[config.mk]
export PLATFORM = asap7
export DESIGN_NAME = ones_count_accumulator
export DESIGN_NICKNAME = d
export VERILOG_FILES = /design/src/rtl/ones_count_accumulator.sv
export SDC_FILE = /design/constraint.sdc
export NUM_CORES = 1
export LEC_CHECK = 0
export ABC_AREA = 1
export ABC_CLOCK_PERIOD_IN_PS = 370
export BUFFER_PORTS_ARGS = -buffer_cell BUFx2_ASAP7_75t_R
export CORE_MARGIN = 1
export CORE_UTILIZATION = 55
export CORNER = BC
export CTS_CLUSTER_DIAMETER = 40
export DETAILED_ROUTE_END_ITERATION = 8
export PLACE_DENSITY = 0.76
export SLEW_MARGIN = 20
export SYNTH_ARGS = -nofsm -noshare
export SYNTH_HDL_FRONTEND = slang
export SYNTH_SLANG_ARGS = --single-unit
[constraint.sdc]
# times in ps, capacitances in fF
create_clock -name clk -period 370 [get_ports clk]
set_clock_uncertainty 20 [all_clocks]
set_input_delay 37 -clock clk [delete_from_list [all_inputs] [get_ports clk]]
set_output_delay 37 -clock clk [all_outputs]
set_load 1 [all_outputs]
[src/rtl/ones_count_accumulator.sv]
// Frame accumulator: sums FRAME_LEN 4-bit ones counts, then flags majority and overflow.
// Define ACC_SAT_EN to clamp the sum at full scale; the default build wraps it modulo 2^ACC_W.
module ones_count_accumulator #(
  parameter int unsigned FRAME_LEN = 16,
  parameter int unsigned ACC_W     = 8
) (
  input  logic             clk,
  input  logic             rst_n,
  input  logic             in_valid,
  output logic             in_ready,
  input  logic [3:0]       in_cnt,
  output logic             out_valid,
  input  logic             out_ready,
  output logic [ACC_W-1:0] out_sum,
  output logic             out_major,
  output logic             out_ovf
);

  // Wide enough for both 2*sum and the 15*FRAME_LEN threshold (at most 3825).
  localparam int unsigned      MAJ_W    = (ACC_W + 1 > 12) ? ACC_W + 1 : 12;
  localparam logic [MAJ_W-1:0] MAJ_THR  = MAJ_W'(15 * FRAME_LEN);
  localparam logic [7:0]       LAST_IDX = 8'(FRAME_LEN - 1);

  typedef enum logic [1:0] {StIdle, StAccum, StDone} state_e;

  state_e           r_state, w_state_nxt;
  logic [ACC_W-1:0] r_sum, w_sum_nxt, w_base;
  logic [7:0]       r_beats, w_beats_nxt;
  logic             r_ovf, w_ovf_nxt;
  logic [ACC_W-1:0] r_out_sum;
  logic             r_out_major, r_out_ovf;
  logic             w_accept, w_first, w_last, w_carry;
  logic [ACC_W:0]   w_add;
  logic [MAJ_W-1:0] w_sum_x2;

  assign w_accept = in_valid && (r_state != StDone);
  assign w_first  = (r_state == StIdle);

  // The first beat of a frame starts from zero, which also drops a stale overflow flag.
  assign w_base  = w_first ? '0 : r_sum;
  assign w_add   = {1'b0, w_base} + (ACC_W + 1)'(in_cnt);
  assign w_carry = w_add[ACC_W];

`ifdef ACC_SAT_EN
  // Once clamped, every later add carries again (or adds 0), so the sum stays at full scale.
  assign w_sum_nxt = w_carry ? {ACC_W{1'b1}} : w_add[ACC_W-1:0];
`else
  assign w_sum_nxt = w_add[ACC_W-1:0];
`endif

  assign w_ovf_nxt   = w_carry | (~w_first & r_ovf);
  assign w_beats_nxt = w_first ? 8'd1 : r_beats + 8'd1;
  assign w_last      = w_first ? (FRAME_LEN == 1) : (r_beats == LAST_IDX);
  assign w_sum_x2    = MAJ_W'(w_sum_nxt) << 1;

  always_ff @(posedge clk or negedge rst_n) begin
    if (!rst_n) begin
      r_state <= StIdle;
    end else begin
      r_state <= w_state_nxt;
    end
  end

  always_comb begin
    w_state_nxt = r_state;
    in_ready    = 1'b1;
    out_valid   = 1'b0;
    unique case (r_state)
      StIdle, StAccum: begin
        if (w_accept) begin
          w_state_nxt = w_last ? StDone : StAccum;
        end
      end
      StDone: begin
        in_ready  = 1'b0;
        out_valid = 1'b1;
        if (out_ready) begin
          w_state_nxt = StIdle;
        end
      end
      default: w_state_nxt = StIdle;
    endcase
  end

  always_ff @(posedge clk or negedge rst_n) begin
    if (!rst_n) begin
      r_sum       <= '0;
      r_beats     <= '0;
      r_ovf       <= 1'b0;
      r_out_sum   <= '0;
      r_out_major <= 1'b0;
      r_out_ovf   <= 1'b0;
    end else begin
      if (w_accept) begin
        r_sum   <= w_sum_nxt;
        r_beats <= w_beats_nxt;
        r_ovf   <= w_ovf_nxt;
      end
      // Result registers are loaded with the last beat folded in and zeroed when DONE is left.
      if (w_accept && w_last) begin
        r_out_sum   <= w_sum_nxt;
        r_out_major <= (w_sum_x2 > MAJ_THR);
        r_out_ovf   <= w_ovf_nxt;
      end else if ((r_state == StDone) && out_ready) begin
        r_out_sum   <= '0;
        r_out_major <= 1'b0;
        r_out_ovf   <= 1'b0;
      end
    end
  end

  assign out_sum   = r_out_sum;
  assign out_major = r_out_major;
  assign out_ovf   = r_out_ovf;

endmodule

[asap7_excerpts/config.mk]
# Some lines of asap7/config.mk
# The design's config.mk overrides what is set with ?=.
export DONT_USE_CELLS          = *x1p*_ASAP7* *xp*_ASAP7*
export DONT_USE_CELLS          += SDF* ICG*
export IO_PLACER_H             ?= M4
export IO_PLACER_V             ?= M5
export PLACE_DENSITY ?= 0.60
export MIN_ROUTING_LAYER       ?= M2
export MIN_CLK_ROUTING_LAYER   ?= M4
export MAX_ROUTING_LAYER       ?= M7
[asap7_excerpts/tech.lef]
# Some lines of asap7/lef/asap7_tech_1x_201209.lef
LAYER M1
  TYPE ROUTING ;
  DIRECTION VERTICAL ;
  PITCH 0.036 ;
  WIDTH 0.018 ;
END M1
LAYER M2
  TYPE ROUTING ;
  DIRECTION HORIZONTAL ;
  WIDTH 0.018 ;
  PITCH 0.045 0.036 ;
END M2
LAYER M3
  TYPE ROUTING ;
  DIRECTION VERTICAL ;
  PITCH 0.036 ;
  WIDTH 0.018 ;
END M3
LAYER M4
  TYPE ROUTING ;
  DIRECTION HORIZONTAL ;
  PITCH 0.048 ;
  WIDTH 0.024 ;
END M4
LAYER M5
  TYPE ROUTING ;
  DIRECTION VERTICAL ;
  PITCH 0.048 ;
  WIDTH 0.024 ;
END M5
LAYER M6
  TYPE ROUTING ;
  DIRECTION HORIZONTAL ;
  PITCH 0.064 ;
  WIDTH 0.032 ;
END M6
LAYER M7
  TYPE ROUTING ;
  DIRECTION VERTICAL ;
  PITCH 0.064 ;
  WIDTH 0.032 ;
  TYPE ROUTING ;
  DIRECTION VERTICAL ;
END M7
# Some lines of asap7/lef/asap7sc7p5t_28_R_1x_220121a.lef
SITE asap7sc7p5t
  CLASS CORE ;
  SIZE 0.054 BY 0.270 ;
END asap7sc7p5t
[asap7_excerpts/setRC.tcl]
# Some lines of asap7/setRC.tcl
# Resistance in kohm and capacitance in fF, per um of wire. Final timing uses extracted values instead.
set_layer_rc -layer M2 -resistance 4.62311E-02 -capacitance 1.84542E-01
set_layer_rc -layer M3 -resistance 3.63251E-02 -capacitance 1.53955E-01
set_layer_rc -layer M4 -resistance 2.03083E-02 -capacitance 1.89434E-01
set_layer_rc -layer M5 -resistance 1.93005E-02 -capacitance 1.71593E-01
set_layer_rc -layer M6 -resistance 1.18619E-02 -capacitance 1.76146E-01
set_layer_rc -layer M7 -resistance 1.25311E-02 -capacitance 1.47030E-01
set_wire_rc -signal -resistance 3.23151E-02 -capacitance 1.73323E-01
set_wire_rc -clock -resistance 5.13971E-02 -capacitance 1.44549E-01
[asap7_excerpts/cells.lib]
/* An excerpt, not the whole library; the values are those that the flow read. It holds, for a
   selection of cell families, the type with the most instances after synthesis (run 1). Some cells
   of the worst setup path after synthesis (run 1) are included. Delay tables are given for some
   arcs of that path. The other tables are samples, cut to their first index points. Units and
   nominal conditions, the same in each file, are given once. Everything else is left out. */
/* asap7/lib/NLDM/asap7sc7p5t_INVBUF_RVT_FF_nldm_220122.lib.gz */
library (asap7sc7p5t_INVBUF_RVT_FF_nldm_211120) {
  delay_model : table_lookup;
  capacitive_load_unit (1,ff);
  leakage_power_unit : "1pW";
  time_unit : "1ps";
  voltage_unit : "1V";
  nom_temperature : 0;
  nom_voltage : 0.77;
  operating_conditions (PVT_0P77V_0C) {
    process : 1;
    temperature : 0;
    voltage : 0.77;
  }
  lu_table_template (delay_template_7x7_x1) {
    variable_1 : input_net_transition;
    variable_2 : total_output_net_capacitance;
  }
  cell (BUFx6f_ASAP7_75t_R) {
    area : 0.1458;
    pin (Y) {
      direction : output;
      function : "A";
      timing () {
        related_pin : "A";
        timing_sense : positive_unate;
        timing_type : combinational;
        cell_fall (delay_template_7x7_x1) {
          index_1 ("5, 10, 20, 40, 80, 160, 320");
          index_2 ("2.88, 5.76, 11.52, 23.04, 46.08, 92.16, 184.32");
          values ( \
            "11.6621, 13.293, 16.0337, 20.8956, 30.1405, 48.369, 84.7359", \
            "13.3651, 14.9841, 17.745, 22.5971, 31.841, 50.0699, 86.4332", \
            "16.4406, 18.0847, 20.795, 25.6444, 34.9128, 53.1437, 89.5148", \
            "20.8547, 22.59, 25.426, 30.38, 39.6808, 57.9089, 94.2168", \
            "27.0463, 28.9333, 31.9833, 37.1106, 46.4456, 64.7215, 101.006", \
            "35.7222, 37.8226, 41.1084, 46.4533, 55.8543, 74.0139, 110.301", \
            "48.2373, 50.5824, 54.2681, 60.1279, 69.7688, 87.9994, 124.265" \
          );
        }
      }
    }
    pin (A) {
      direction : input;
      capacitance : 1.33316;
      rise_capacitance : 1.33316;
      fall_capacitance : 1.32962;
    }
  }
  cell (INVx1_ASAP7_75t_R) {
    area : 0.04374;
    leakage_power () {
      value : 32.6162;
    }
    pin (Y) {
      direction : output;
      function : "!A";
    }
    pin (A) {
      direction : input;
      capacitance : 0.683716;
      rise_capacitance : 0.683678;
      fall_capacitance : 0.683716;
    }
  }
}
/* asap7/lib/NLDM/asap7sc7p5t_SIMPLE_RVT_FF_nldm_211120.lib.gz */
library (asap7sc7p5t_SIMPLE_RVT_FF_nldm_250407) {
  lu_table_template (delay_template_7x7) {
    variable_1 : input_net_transition;
    variable_2 : total_output_net_capacitance;
  }
  cell (NAND2x1_ASAP7_75t_R) {
    area : 0.08748;
    cell_leakage_power : 73.0228;
    leakage_power () {
      value : 73.0228;
    }
    pin (Y) {
      direction : output;
      function : "(!A) + (!B)";
      timing () {
        related_pin : "B";
        timing_sense : negative_unate;
        timing_type : combinational;
        cell_fall (delay_template_7x7) {
          index_1 ("5, 10, 20, 40, 80, 160, 320");
          index_2 ("0.72, 1.44, 2.88, 5.76, 11.52, 23.04, 46.08");
          values ( \
            "5.07962, 6.60964, 9.56679, 15.401, 26.994, 50.1675, 96.4414", \
            "6.2146, 8.04685, 11.0664, 16.9149, 28.5445, 51.6913, 98.0291", \
            "7.52647, 9.95867, 13.8238, 19.9753, 31.6101, 54.7895, 101.113", \
            "9.01385, 12.2779, 17.3905, 25.3686, 37.7962, 60.9974, 107.375", \
            "10.4924, 14.7092, 21.5665, 32.2384, 48.427, 73.4517, 119.847", \
            "11.2839, 16.9624, 26.0131, 40.2937, 61.8858, 94.5008, 144.766", \
            "10.0819, 17.6799, 29.8127, 48.5209, 77.6413, 121.129, 186.739" \
          );
        }
      }
    }
    pin (A) {
      direction : input;
      capacitance : 1.07898;
      rise_capacitance : 1.07898;
      fall_capacitance : 1.04531;
    }
    pin (B) {
      direction : input;
      capacitance : 1.08055;
      rise_capacitance : 1.07894;
      fall_capacitance : 1.08055;
    }
  }
  cell (NOR2x1_ASAP7_75t_R) {
    area : 0.08748;
    cell_leakage_power : 45.8729;
    leakage_power () {
      value : 45.8729;
    }
    pin (Y) {
      direction : output;
      function : "(!A * !B)";
    }
    pin (A) {
      direction : input;
      capacitance : 1.08944;
      rise_capacitance : 1.05275;
      fall_capacitance : 1.08944;
    }
    pin (B) {
      direction : input;
      capacitance : 1.10419;
      rise_capacitance : 1.10419;
      fall_capacitance : 1.10223;
    }
  }
  cell (XOR2x2_ASAP7_75t_R) {
    area : 0.16038;
    pin (Y) {
      direction : output;
      function : "(A * !B) + (!A * B)";
      timing () {
        related_pin : "B";
        timing_sense : non_unate;
        timing_type : combinational;
        cell_rise (delay_template_7x7) {
          index_1 ("5, 10, 20, 40, 80, 160, 320");
          index_2 ("1.44, 2.88, 5.76, 11.52, 23.04, 46.08, 92.16");
          values ( \
            "23.7563, 26.3745, 30.8549, 38.8895, 54.2573, 84.6917, 145.422", \
            "25.3921, 28.0178, 32.4869, 40.5247, 55.8974, 86.3347, 147.082", \
            "28.3523, 30.9757, 35.4471, 43.4804, 58.8523, 89.293, 150.045", \
            "32.7811, 35.3928, 39.8584, 47.8967, 63.2699, 93.7107, 154.458", \
            "39.2371, 41.8523, 46.3264, 54.3679, 69.7531, 100.177, 160.907", \
            "48.7828, 51.403, 55.8866, 63.9474, 79.327, 109.777, 170.522", \
            "63.5591, 66.2051, 70.6985, 78.7952, 94.2042, 124.651, 185.44" \
          );
        }
      }
    }
    pin (A) {
      direction : input;
      capacitance : 0.995826;
      rise_capacitance : 0.918719;
      fall_capacitance : 0.995826;
    }
    pin (B) {
      direction : input;
      capacitance : 1.08174;
      rise_capacitance : 1.08174;
      fall_capacitance : 1.0752;
    }
  }
}
/* asap7/lib/NLDM/asap7sc7p5t_SEQ_RVT_FF_nldm_220123.lib */
library (asap7sc7p5t_SEQ_RVT_FF_nldm_220123) {
  power_lut_template (passive_power_template_7x1) {
    variable_1 : input_transition_time;
  }
  cell (DFFASRHQNx1_ASAP7_75t_R) {
    area : 0.37908;
    leakage_power () {
      value : 190.671;
    }
    pin (QN) {
      direction : output;
      function : "IQN";
    }
    pin (CLK) {
      direction : input;
      capacitance : 0.503152;
      rise_capacitance : 0.503152;
      fall_capacitance : 0.502958;
      internal_power () {
        when : "(!D * !RESETN * !SETN * !QN)";
        rise_power (passive_power_template_7x1) {
          index_1 ("5, 10, 20");
          values ( \
            "0.3345, 0.32966, 0.324972" \
          );
        }
      }
    }
    pin (D) {
      direction : input;
      capacitance : 0.623429;
      rise_capacitance : 0.623429;
      fall_capacitance : 0.620511;
    }
    pin (RESETN) {
      direction : input;
      capacitance : 0.802909;
      rise_capacitance : 0.802909;
      fall_capacitance : 0.800303;
    }
    pin (SETN) {
      direction : input;
      capacitance : 1.16446;
      rise_capacitance : 1.16211;
      fall_capacitance : 1.16446;
    }
    ff (IQN,IQNN) {
      clear : "!SETN";
      clocked_on : "CLK";
      next_state : "!D";
      preset : "!RESETN";
    }
  }
}
# Word-level counts from Yosys, hierarchy flattened
# Index checks and enable logic that the tools add are counted.
classes:
  add_sub_neg: 2
  order_cmp: 1
  n_eq_ne: 6
  muxes: 14
  bitwise: 3
  n_reduce_logical: 7
ops:
  columns: ["cell", "n"]
  rows:
  - ["$mux W8", 4]
  - ["$add A8 B4 Y9", 1]
  - ["$gt A9 B8 Y1 const B", 1]
  - ["$add A8 B1 Y8 const B", 1]
  - ["$eq A8 B4 Y1 const B", 1]
  - ["$mux W1", 6]
  - ["$mux W2", 3]
  - ["$ne A2 B2 Y1 const B", 3]
  - ["$pmux W2 S2", 1]
  - ["$logic_and A1 B1 Y1", 3]
  - ["$eq A2 B1 Y1 const B", 1]
  - ["$eq A2 B2 Y1 const B", 1]
  - ["$logic_not A2 Y1", 1]
  - ["$reduce_and A2 Y1", 1]
  - ["$reduce_bool A2 Y1", 1]
  - ["$reduce_or A2 Y1", 1]
  - ["$and A1 B1 Y1", 1]
  - ["$not A1 Y1", 1]
  - ["$or A1 B1 Y1", 1]
word_totals:
  register_bits: 29
  out_inout_bits: 12
  elab_cells: 40

# Longest topological paths before layout
# Gate-level depths: netlist (run 1).
depth:
  ltp_word: 5
  ltp_mapped: 12
  ltp_nobuf: 11

# Worst setup path after synthesis (run 1)
# No wires, ideal clock.
synth_timing:
  kind: "flip-flop to flip-flop"
  start: "reg r_state[1]"
  end: "reg r_out_major (netlist: out_major)"
  setup_ps: 14.9
  t_arrival_ps: 246.0
  setup_slack_ps: 89.1
  stages_incl_launch_ff: 13
  synth_period_minus_slack_ps: 280.9
  path_cell_list: "DFFASRHQNx1 > BUFx6f > AOI21x1 > NAND2x1 > FAx1 > INVx1 > XOR2x2 > NOR2x1 > AOI21x1 > NAND2x1 > NOR2x1 > NAND2x1 > NAND2x2"
synth_via:
  elab_chain_len: 5
  elab_cells_between_ends: 12
  cone_classes: "add/sub (1); order compare (1); eq/ne (2); mux (3); reduce/logical (5)"
synth_lines:
  columns: ["item", "line", "source"]
  rows:
  - ["from (decl)", "26", "state_e r_state, w_state_nxt;"]
  - ["from (signal assigned)", "58", "r_state <= StIdle;"]
  - ["from (signal assigned)", "60", "r_state <= w_state_nxt;"]
  - ["$logic_not A2 Y1", "37", "assign w_first = (r_state == StIdle);"]
  - ["$mux W8", "40", "assign w_base = w_first ? '0 : r_sum;"]
  - ["$add A8 B4 Y9", "41", "assign w_add = {1'b0, w_base} + (ACC_W + 1)'(in_cnt);"]
  - ["$gt A9 B8 Y1", "102", "r_out_major <= (w_sum_x2 > MAJ_THR);"]
  - ["$mux W1", "100", "if (w_accept && w_last) begin"]
  - ["to (signal assigned)", "102", null]
  - ["to (decl)", "31", "logic r_out_major, r_out_ovf;"]
# Parallel ways exist; a longest one is shown, timed or not.
# A chain may end at the register's enable or synchronous reset.

# Worst setup path after layout (run 1)
# Ends and elaborated chain as after synthesis.

# Use of the excerpt's cells after synthesis (run 1)
synth_cells_by_type:
  columns: ["lib_cell", "n", "area_um2"]
  rows:
  - ["INVx1", 39, 1.706]
  - ["DFFASRHQNx1", 29, 10.993]
  - ["NAND2x1", 23, 2.012]
  - ["NOR2x1", 19, 1.662]
  - ["XOR2x2", 4, 0.642]
  - ["BUFx6f", 2, 0.292]
  - ["other types (27)", 93, 10.906]
  - ["total", 209, 28.212]

# Worst setup path after synthesis (run 1), arc by arc
# No wires, ideal clock.
synth_launch:
  kind: "flip-flop to flip-flop"
  launch_clk_at_ps: 0.0
synth_path_arcs:
  columns: ["lib_cell", "pins", "edges", "input_transition_ps", "load_cap_fF", "arc_delay_ps", "out_arrival_ps"]
  rows:
  - ["DFFASRHQNx1", "CLK -> QN", "rise -> fall", 0.0, 4.53, 50.7, 50.7]
  - ["BUFx6f", "A -> Y", "fall -> fall", 34.6, 9.27, 23.1, 73.8]
  - ["AOI21x1", "A2 -> Y", "fall -> rise", 12.2, 3.51, 16.5, 90.3]
  - ["NAND2x1", "B -> Y", "rise -> fall", 27.8, 3.32, 16.3, 106.6]
  - ["FAx1", "B -> CON", "fall -> rise", 21.9, 3.13, 32.6, 139.2]
  - ["INVx1", "A -> Y", "rise -> fall", 51.2, 3.53, 22.3, 161.5]
  - ["XOR2x2", "B -> Y", "fall -> rise", 28.1, 1.67, 30.6, 192.1]
  - ["NOR2x1", "B -> Y", "rise -> fall", 10.0, 1.24, 8.5, 200.6]
  - ["AOI21x1", "B -> Y", "fall -> rise", 11.9, 1.08, 10.5, 211.1]
  - ["NAND2x1", "B -> Y", "rise -> fall", 13.2, 1.10, 7.7, 218.8]
  - ["NOR2x1", "B -> Y", "fall -> rise", 9.7, 1.08, 8.3, 227.1]
  - ["NAND2x1", "B -> Y", "rise -> fall", 12.3, 2.04, 9.8, 236.9]
  - ["NAND2x2", "A -> Y", "fall -> rise", 13.4, 0.62, 9.1, 246.0]
synth_capture:
  t_arrival_ps: 246.0
  required_time_ps: 335.1
  setup_slack_ps: 89.1

==> results.sh, run 1 <==
export IMPL_path_class="reg2reg"
export IMPL_hp_class="in2async"
export IMPL_synth_main_ff_cell="DFFASRHQNx1"
export IMPL_worstMarginPinSlew_ps=101
export IMPL_use_m2_pct=17.2
export IMPL_core_area_um2=50.0
export IMPL_pin_count=20
export IMPL_cts_max_level=2
export IMPL_cts_buffers=5
export IMPL_die_area_um2=83.9
export IMPL_fmax_mhz=3610
export IMPL_slew_limit_headroom_pct=68.4
export IMPL_clockRootBuffer="BUFx2"
export IMPL_layout_min_cycle_time_ps=277
export IMPL_drc=0
export IMPL_critPathMaxStageDelay_ps=47
export IMPL_cts_buffer_depth=2
export IMPL_critPathMaxFanout=11
export IMPL_nFillCells=285
export IMPL_synth_cell_types=33
export IMPL_cts_tree="done"
export IMPL_track_usage_pct=7.26
export IMPL_postRouteAntennaNets=0
export IMPL_std_cell_rows=26
export IMPL_finalSetupViolCount=0
export IMPL_status="completed"
export IMPL_seq_area_um2=11.0
export IMPL_period_share_pct=75.0
export IMPL_grt_pass1_vias=1775
export IMPL_wirelength_um=464
export IMPL_cp_required_ps=373
export IMPL_yosys_warnings=1
export IMPL_wl_per_cell_um=1.47
export IMPL_synth_cells=209
export IMPL_top_usage_layer="M2"
export IMPL_p_leak_nw=16.0
export IMPL_die_w_um=9.16
export IMPL_drv_slew=0
export IMPL_cts_setup_buffers=0
export IMPL_numPortBuffers=19
export IMPL_globalRouteOverflowTotal=0
export IMPL_synth_compound_area_share_pct=21.2
export IMPL_antenna_cells=0
export IMPL_arrival_ps=280
export IMPL_crit_chain="BUFx3 -> AOI21x1 -> INVx1 -> FAx1 -> INVx1 -> XOR2x2 -> NOR2x1 -> AOI21x1 -> NAND2x1 -> NOR2x1 -> NAND2x1 -> NAND2x2"
export IMPL_grt_pass1_wl_um=790
export IMPL_cp_start_kind="flip-flop"
export IMPL_p_per_area_nw_per_um2=11600
export IMPL_rsz0062_at_grt="false"
export IMPL_layout_drive_gt1_share_pct=19.7
export IMPL_synth_async_reset_ratio_pct=100
export IMPL_r2r_start="r_state[1]"
export IMPL_dr_first_iter_drc_count=49
export IMPL_die_h_um=9.16
export IMPL_multi_input_area_um2=14.9
export IMPL_synth_area_um2=28.2
export IMPL_via_count=1853
export IMPL_endpoint_kind="flip-flop"
export IMPL_area_growth_pct=17.4
export IMPL_grt_max_degree=30
export IMPL_path_buf_inv=3
export IMPL_nets=272
export IMPL_ys_ff_latch=29
export IMPL_grt_use_m4_pct=2.20
export IMPL_synth_seq_area_share_pct=39.0
export IMPL_crit_start="r_state[1]"
export IMPL_synthAdderAreaFrac_pct=0.724
export IMPL_dpl_hpwl_um=360
export IMPL_utilization_pct=66.2
export IMPL_ir_worst_vdd_mv=2.36
export IMPL_dr_pass1_iters=3
export IMPL_viasPerCell=5.86
export IMPL_start_util_pct=56.4
export IMPL_synthSimpleGateAreaFrac_pct=26.8
export IMPL_wl_m2_um=197
export IMPL_synthXorXnorAreaFrac_pct=4.08
export IMPL_synth_comb_area_leader="simple AND/OR/NAND/NOR gates"
export IMPL_wl_m3_um=230
export IMPL_use_m3_pct=13.9
export IMPL_final_common_cell="INVx1"
export IMPL_drv_cap=0
export IMPL_fin_tns_setup_ps=0
export IMPL_finalWeightedCongestion=0.533
export IMPL_crit_family="buffers and inverters"
export IMPL_cp_slowest_cell="DFFASRHQNx1"
export IMPL_worstSkewPairLatency_ps=37
export IMPL_hold_viol=0
export IMPL_wl_m4_um=23
export IMPL_synth_area_per_cell_um2=0.135
export IMPL_clkSinkCount=29
export IMPL_clk_pin_slew_worst_paths_ps=21
export IMPL_final_cell_mix="INVx1, DFFASRHQNx1, TIEHIx1"
[registers in the layout, summed over array words and instances (netlist names)]
signal     cells
r_sum          8
r_state        2
out_sum        8
out_ovf        1
out_major      1
r_beats        8
r_ovf          1
[path summary, 6_finish.rpt]
path | endpoint | slack, ps | cells past startpoint
max | out_major | 93 | 12
min | out_sum[2] | 2 | 2
max reg2reg | out_major | 93 | 12
min reg2reg | out_sum[6] | 21 | 1
max in group asynchronous | r_sum[6] | 301 | 2
min in group clk | r_sum[6] | 4 | 3
[worst register-to-register path, delay by kind of cell, from the launching register on]
kind | cells | stage delay, ps
buffers and inverters | 3 | 62
AND/OR/NAND/NOR | 5 | 45
XOR/XNOR | 1 | 32
adder cells (fa/ha/maj) | 1 | 31
flip-flops | 1 | 47
AO/OA/AOI/OAI | 2 | 29
[through the flow]
step                      power, W  cell area, um2  hold WS, ps  setup WS, ps  cells
after CTS                 0.000387            33.1         2.93          91.8    316
after global placement    0.000289            32.1         19.2           101    306
after floorplan           0.000264            29.4       0.0965          89.1    237
final                     0.000386            33.1         1.68          92.6    316
after global routing      0.000400            33.1         1.58          83.8    316
after detailed placement  0.000289            32.1         20.2          96.7    306
[cells by family (layout without fill, tap and decap cells)]
kind of cell | Yosys count | count (layout)
and+or+nand+nor | 75 | 75
other | 1 | 29
adders and majority gates | 1 | 1
xor gates and xnor gates | 7 | 7
AOI/OAI and AO/OA | 51 | 51
buffers and inverters | 45 | 72
DFF | 29 | 29
[layout make-up]
type	instances	area share, %
multi-input cells	134	45.0
flip-flops and latches	29	33.2
inverters	41	5.55
repair buffers	23	5.15
well taps	52	4.58
tie cells	29	3.83
clock buffers	8	2.73
[routing by layer]
metal | vias to the layer above | share of wire [%]
M7 | - | 0
M5 | 0 | 2.8
M4 | 17 | 5.0
M1 | 744 | -
M6 | 0 | 0
M2 | 1024 | 42
M3 | 68 | 50
[cell usage after synthesis, drive strengths merged, types with 6 or more instances]
| cell type | number | area share [%] |
|---|---|---|
| AND2 | 7 | 2.6 |
| AND3 | 10 | 3.1 |
| AO21 | 11 | 3.4 |
| AO22 | 6 | 2.8 |
| AOI21 | 14 | 5.8 |
| DFFASRHQN | 29 | 39 |
| INV | 41 | 6.5 |
| NAND2 | 25 | 8.2 |
| NOR2 | 22 | 7.4 |
| OAI21 | 11 | 4.5 |
| XOR2 | 6 | 3.5 |
[report_power, final]
part,internal (W),switching [W],leakage [nW]
logic,0.0000621,0.0000879,12.2
clock network,0.0000578,0.0000412,0.718
registers,0.000117,0.0000198,3.10
total,0.000237,0.000149,16.0
[timing repair]
item / in CTS / in global routing
hold buffers: 2 / 0
resized for setup: 0 / 0
endpoints found under the hold margin: 30 / 0
No activity file was read; power rests on OpenSTA's default activity.
==> run 2: changes to the inputs <==
--- a/config.mk
+++ b/config.mk
@@ -6,7 +6,7 @@
 export NUM_CORES = 1
 export LEC_CHECK = 0
 export ABC_AREA = 1
-export ABC_CLOCK_PERIOD_IN_PS = 370
+export ABC_CLOCK_PERIOD_IN_PS = 267
 export BUFFER_PORTS_ARGS = -buffer_cell BUFx2_ASAP7_75t_R
 export CORE_MARGIN = 1
 export CORE_UTILIZATION = 55
==> constraint.sdc (replaced) <==
# times in ps, capacitances in fF
create_clock -name clk -period 267 [get_ports clk]
set_clock_uncertainty 20 [all_clocks]
set_input_delay 26.7 -clock clk [delete_from_list [all_inputs] [get_ports clk]]
set_output_delay 26.7 -clock clk [all_outputs]
set_load 1 [all_outputs]
==> results.sh, run 2 (same netlist as run 1, synthesis figures left out) <==
export IMPL_dpl_hpwl_um=378
export IMPL_cts_tree="done"
export IMPL_track_usage_pct=7.46
export IMPL_ctsResizeCount=0
export IMPL_drv_slew=0
export IMPL_rsz0062_at_grt="false"
export IMPL_numPortBuffers=19
export IMPL_hp_class="in2reg"
export IMPL_final_common_cell="INVx1"
export IMPL_p_per_area_nw_per_um2=15100
export IMPL_layout_min_cycle_time_ps=256
export IMPL_die_h_um=9.16
export IMPL_cp_start_kind="flip-flop"
export IMPL_cts_buffer_depth=2
export IMPL_wl_m3_um=248
export IMPL_nets=280
export IMPL_preCtsSetupSlack_ps=16.8
export IMPL_cts_max_level=2
export IMPL_core_area_um2=50.0
export IMPL_wl_per_cell_um=1.47
export IMPL_cts_buffers=5
export IMPL_dr_first_iter_drc_count=11
export IMPL_clk_pin_slew_worst_paths_ps=19
export IMPL_grt_pass1_vias=1798
export IMPL_status="completed"
export IMPL_dr_pass1_iters=3
export IMPL_worstMarginPinSlew_ps=96.5
export IMPL_final_cell_mix="INVx1, BUFx2, DFFASRHQNx1, TIEHIx1, NAND2x1"
export IMPL_critPathMaxFanout=7
export IMPL_antenna_cells=0
export IMPL_postRouteAntennaNets=0
export IMPL_wl_m4_um=31
export IMPL_layout_drive_gt1_share_pct=21.8
export IMPL_cts_setup_buffers=0
export IMPL_via_count=1884
export IMPL_p_leak_nw=16.3
export IMPL_cp_required_ps=269
export IMPL_drv_cap=0
export IMPL_grt_max_degree=30
export IMPL_ir_worst_vdd_mv=2.86
export IMPL_wirelength_um=476
export IMPL_endpoint_kind="flip-flop"
export IMPL_worstSkewPairLatency_ps=36
export IMPL_die_w_um=9.16
export IMPL_pin_count=20
export IMPL_setup_ws_ps=10.9
export IMPL_wl_m2_um=181
export IMPL_clkSinkCount=29
export IMPL_grt_pass1_wl_um=806
export IMPL_hold_viol=0
export IMPL_slew_limit_headroom_pct=69.8
export IMPL_viasPerCell=5.83
export IMPL_utilization_pct=67.0
export IMPL_drc=0
export IMPL_finalSetupViolCount=0
export IMPL_area_growth_pct=18.9
export IMPL_period_share_pct=95.9
export IMPL_start_util_pct=56.4
export IMPL_path_class="reg2reg"
export IMPL_die_area_um2=83.9
export IMPL_fmax_mhz=3900
export IMPL_clockRootBuffer="BUFx2"
export IMPL_std_cell_rows=26
export IMPL_globalRouteOverflowTotal=0
export IMPL_arrival_ps=258
export IMPL_finalWeightedCongestion=0.530
run 2: routing by layer:
metal / vias to the layer above / part of all wire [%] / GRT usage (%)
M2: 1036 / 38 / 16.4
M7: - / 0 / 0
M6: 0 / 0 / 0
M1: 760 / - / -
M3: 71 / 52 / 15.2
M5: 0 / 3.2 / 2.65
M4: 17 / 6.5 / 2.01
run 2: worst paths after layout:
path                         endpoint  slack [ps]  startpoint  cells past startpoint
max                         out_major          11  r_state[1]                     10
max reg2reg                 out_major          11  r_state[1]                     10
min reg2reg                out_sum[6]          19  out_sum[6]                      1
min                          r_sum[6]           5    in_valid                      4
min in group asynchronous    r_sum[1]           6       rst_n                      3
max in group asynchronous  out_sum[6]         199       rst_n                      3
run 2: per-stage QoR:
step                      setup TNS [ps]  hold WS, ps  instances  cell area [um2]  total power, W
after floorplan                    -5.79        -10.2        237             29.4        0.000366
after global placement                 0         19.4        311             32.6        0.000408
after detailed placement               0         19.3        311             32.6        0.000410
after CTS                              0         3.40        323             33.5        0.000509
after global routing                   0         2.57        323             33.5        0.000524
final                                  0         5.24        323             33.5        0.000507
run 2: layout make-up:
cell class                 instances  area [um2]
clock buffer                       7       0.612
inverter                          41        1.84
timing repair buffer              31        2.42
sequential                        29        11.0
tie                               29        1.27
tap                               52        1.52
multi-input combinational        134        14.9
fill                             272        16.5
run 2: critical path, cell delays in order, from the launching register on:
cell	delay, ps
DFFASRHQNx1	54
BUFx3	23
AND2x4	22
NOR2x2	15
NAND2x1	19
NOR3x1	16
AOI21x1	19
NAND2x1	15
NOR3x1	14
NAND2x1	12
NAND2x2	8
run 2: report_power, final:
group	internal, W	total (W)	switching, W
Combinational	0.0000927	0.000218	0.000125
Clock	0.0000466	0.0000994	0.0000527
Sequential	0.000162	0.000190	0.0000274
Total	0.000302	0.000507	0.000205
run 2: what timing repair did:
item | in CTS | in global routing
endpoints found under the setup margin | 0 | 0
endpoints found under the hold margin | 32 | 0
hold buffers | 5 | 0
==> run 3: changes to the inputs <==
--- a/config.mk
+++ b/config.mk
@@ -5,7 +5,6 @@
 export SDC_FILE = /design/constraint.sdc
 export NUM_CORES = 1
 export LEC_CHECK = 0
-export ABC_AREA = 1
 export ABC_CLOCK_PERIOD_IN_PS = 267
 export BUFFER_PORTS_ARGS = -buffer_cell BUFx2_ASAP7_75t_R
 export CORE_MARGIN = 1
@@ -13,7 +12,7 @@
 export CORNER = BC
 export CTS_CLUSTER_DIAMETER = 40
 export DETAILED_ROUTE_END_ITERATION = 8
-export PLACE_DENSITY = 0.76
+export PLACE_DENSITY = 0.77
 export SLEW_MARGIN = 20
 export SYNTH_ARGS = -nofsm -noshare
 export SYNTH_HDL_FRONTEND = slang
==> results.sh, run 3 <==
export IMPL_crit_chain="AND2x2 -> OR3x1 -> FAx1 -> AO33x2 -> AO221x1 -> OA31x2 -> AO21x2"
export IMPL_drv_cap=0
export IMPL_fin_tns_setup_ps=0
export IMPL_clkSinkCount=29
export IMPL_die_h_um=8.89
export IMPL_final_cell_mix="BUFx2, INVx1, DFFASRHQNx1, TIEHIx1, AO21x1"
export IMPL_clockPowerShare_pct=10.8
export IMPL_final_common_cell="BUFx2"
export IMPL_synth_area_per_cell_um2=0.139
export IMPL_layout_min_cycle_time_ps=256
export IMPL_critPathMaxStageDelay_ps=45
export IMPL_crit_family="compound AO/OA/AOI/OAI gates"
export IMPL_r2r_slack_ps=11
export IMPL_critPathMaxFanout=6
export IMPL_endpoint_kind="flip-flop"
export IMPL_postRouteAntennaNets=0
export IMPL_final_area_um2=31.4
export IMPL_worstMarginPinSlew_ps=93.9
export IMPL_utilization_pct=67.8
export IMPL_die_w_um=8.89
export IMPL_worstSkewPairLatency_ps=36
export IMPL_p_switching_w=0.000360
export IMPL_clockRootBuffer="BUFx2"
export IMPL_wl_per_cell_um=1.61
export IMPL_cp_start_kind="flip-flop"
export IMPL_nFillCells=259
export IMPL_clk_pin_slew_worst_paths_ps=20
export IMPL_slew_limit_headroom_pct=70.6
export IMPL_cp_slowest_cell="DFFASRHQNx1"
export IMPL_synth_area_leader_cell="DFFASRHQNx1"
export IMPL_rsz0062_at_grt="false"
export IMPL_wirelength_um=484
export IMPL_drv_slew=0
export IMPL_comb_power_share_pct=55.3
export IMPL_cp_depth=7
export IMPL_cts_max_level=2
export IMPL_antenna_cells=0
export IMPL_layout_drive_gt1_share_pct=29.6
export IMPL_synth_cell_types=35
export IMPL_p_leak_nw=15.5
export IMPL_hold_viol=0
export IMPL_synth_common_cells="DFFASRHQNx1, INVx1, AO21x1, NAND2x1, AND3x1"
export IMPL_synth_cells=188
export IMPL_numPortBuffers=19
export IMPL_fmax_mhz=3910
export IMPL_cp_required_ps=270
export IMPL_area_growth_pct=20.0
export IMPL_core_area_um2=46.3
export IMPL_ir_worst_vdd_mv=6.40
export IMPL_finalSetupViolCount=0
export IMPL_period_share_pct=95.7
export IMPL_track_usage_pct=8.01
export IMPL_dpl_hpwl_um=369
export IMPL_synth_async_reset_ratio_pct=100
export IMPL_viasPerCell=6.55
export IMPL_grt_pass1_wl_um=792
export IMPL_rr_worst_depth=7
export IMPL_grt_pass1_vias=1781
export IMPL_dr_pass1_iters=3
export IMPL_die_area_um2=79.1
export IMPL_cts_setup_buffers=0
export IMPL_hold_ws_ps=5.57
export IMPL_start_util_pct=56.5
export IMPL_cts_tree="done"
export IMPL_netSwitchingFraction_pct=38.5
export IMPL_globalRouteOverflowTotal=0
export IMPL_ctsResizeCount=0
export IMPL_drc=0
export IMPL_status="completed"
export IMPL_synth_area_um2=26.1
export IMPL_synth_seq_area_share_pct=42.1
export IMPL_std_cell_rows=25
export IMPL_finalWeightedCongestion=0.518
export IMPL_synth_main_ff_cell="DFFASRHQNx1"
export IMPL_via_count=1966
export IMPL_path_buf_inv=0
export IMPL_dr_first_iter_drc_count=50
export IMPL_hp_class="in2async"
export IMPL_path_class="reg2reg"
export IMPL_cts_buffer_depth=2
export IMPL_yosys_top_cells_area="DFFASRHQNx1, AO21x1, INVx1"
export IMPL_synth_top_area_share_pct=42.1
export IMPL_grt_max_degree=30
export IMPL_cts_buffers=5
export IMPL_p_per_area_nw_per_um2=29900
export IMPL_pin_count=20
export IMPL_ys_ff_latch=29
export IMPL_nets=259
export IMPL_place_area_um2=30.3
export IMPL_power_frac_seq_pct=33.9
export IMPL_arrival_ps=259
export IMPL_yosys_warnings=1
export IMPL_internal_power_w=0.000577
-- run 3: layer usage --
metal	wire length [um]	track usage, %	vias to the layer above
M1	-	-	753
M2	176	18.0	1066
M3	238	16.1	129
M4	52	2.48	18
M5	16	2.49	0
M6	0	0	0
M7	0	0	-
-- run 3: per-stage QoR --
| step | setup WS, ps | total power (W) | cells |
|---|---|---|---|
| 5_1_grt | 5.19 | 0.000969 | 300 |
| 2_1_floorplan | 0.500 | 0.000753 | 216 |
| 6_report | 11.4 | 0.000937 | 300 |
| 3_5_place_dp | 14.9 | 0.000837 | 286 |
| 3_3_place_gp | 17.0 | 0.000831 | 286 |
| 4_1_cts | 11.6 | 0.000937 | 299 |
-- run 3: logic make-up (layout without fill, tap and decap cells) --
group / after synthesis / count (layout) / synth area share [%]
AND/OR/NAND/NOR: 59 / 59 / 20.4
AO/OA/AOI/OAI: 56 / 56 / 24.9
buffers and inverters: 34 / 68 / 6.69
flip-flops: 29 / 29 / 42.1
XOR/XNOR: 8 / 8 / 5.02
adder cells (fa/ha/maj): 1 / 1 / 0.781
other: 1 / 29 / 0.167
-- run 3: worst paths after layout --
check / start / end
max: r_state[1] / out_major
max in group asynchronous: rst_n / r_beats[4]
min reg2reg: r_ovf / r_ovf
min: rst_n / out_sum[3]
min in group clk: out_ready / r_state[1]
max reg2reg: r_state[1] / out_major
-- run 3: area by class of cell --
type,instances,area (um2),area share [%]
tie,29,1.27,4.04
inverter,29,1.27,4.04
multi-input combinational,124,13.4,42.6
tap,50,1.46,4.65
clock buffer,7,0.612,1.95
sequential,29,11.0,35.0
timing repair buffer,32,2.42,7.71
-- run 3: repair_timing --
item,in CTS,in global routing
endpoints found under the setup margin,0,0
hold endpoints to repair,31,1
hold buffers,6,1
-- run 3: tightest hold or removal path, delay by kind of cell --
family / cells / cell delay (ps)
buf+inv: 3 / 63
-- run 3: power groups by stage --
stage / sequential, W / combinational, W / clock, W
CTS: 0.000317 / 0.000518 / 0.000102
finish: 0.000318 / 0.000519 / 0.000101
floorplan: 0.000316 / 0.000437 / 0
global placement: 0.000321 / 0.000510 / 0
global route: 0.000322 / 0.000542 / 0.000106
detailed placement: 0.000322 / 0.000515 / 0
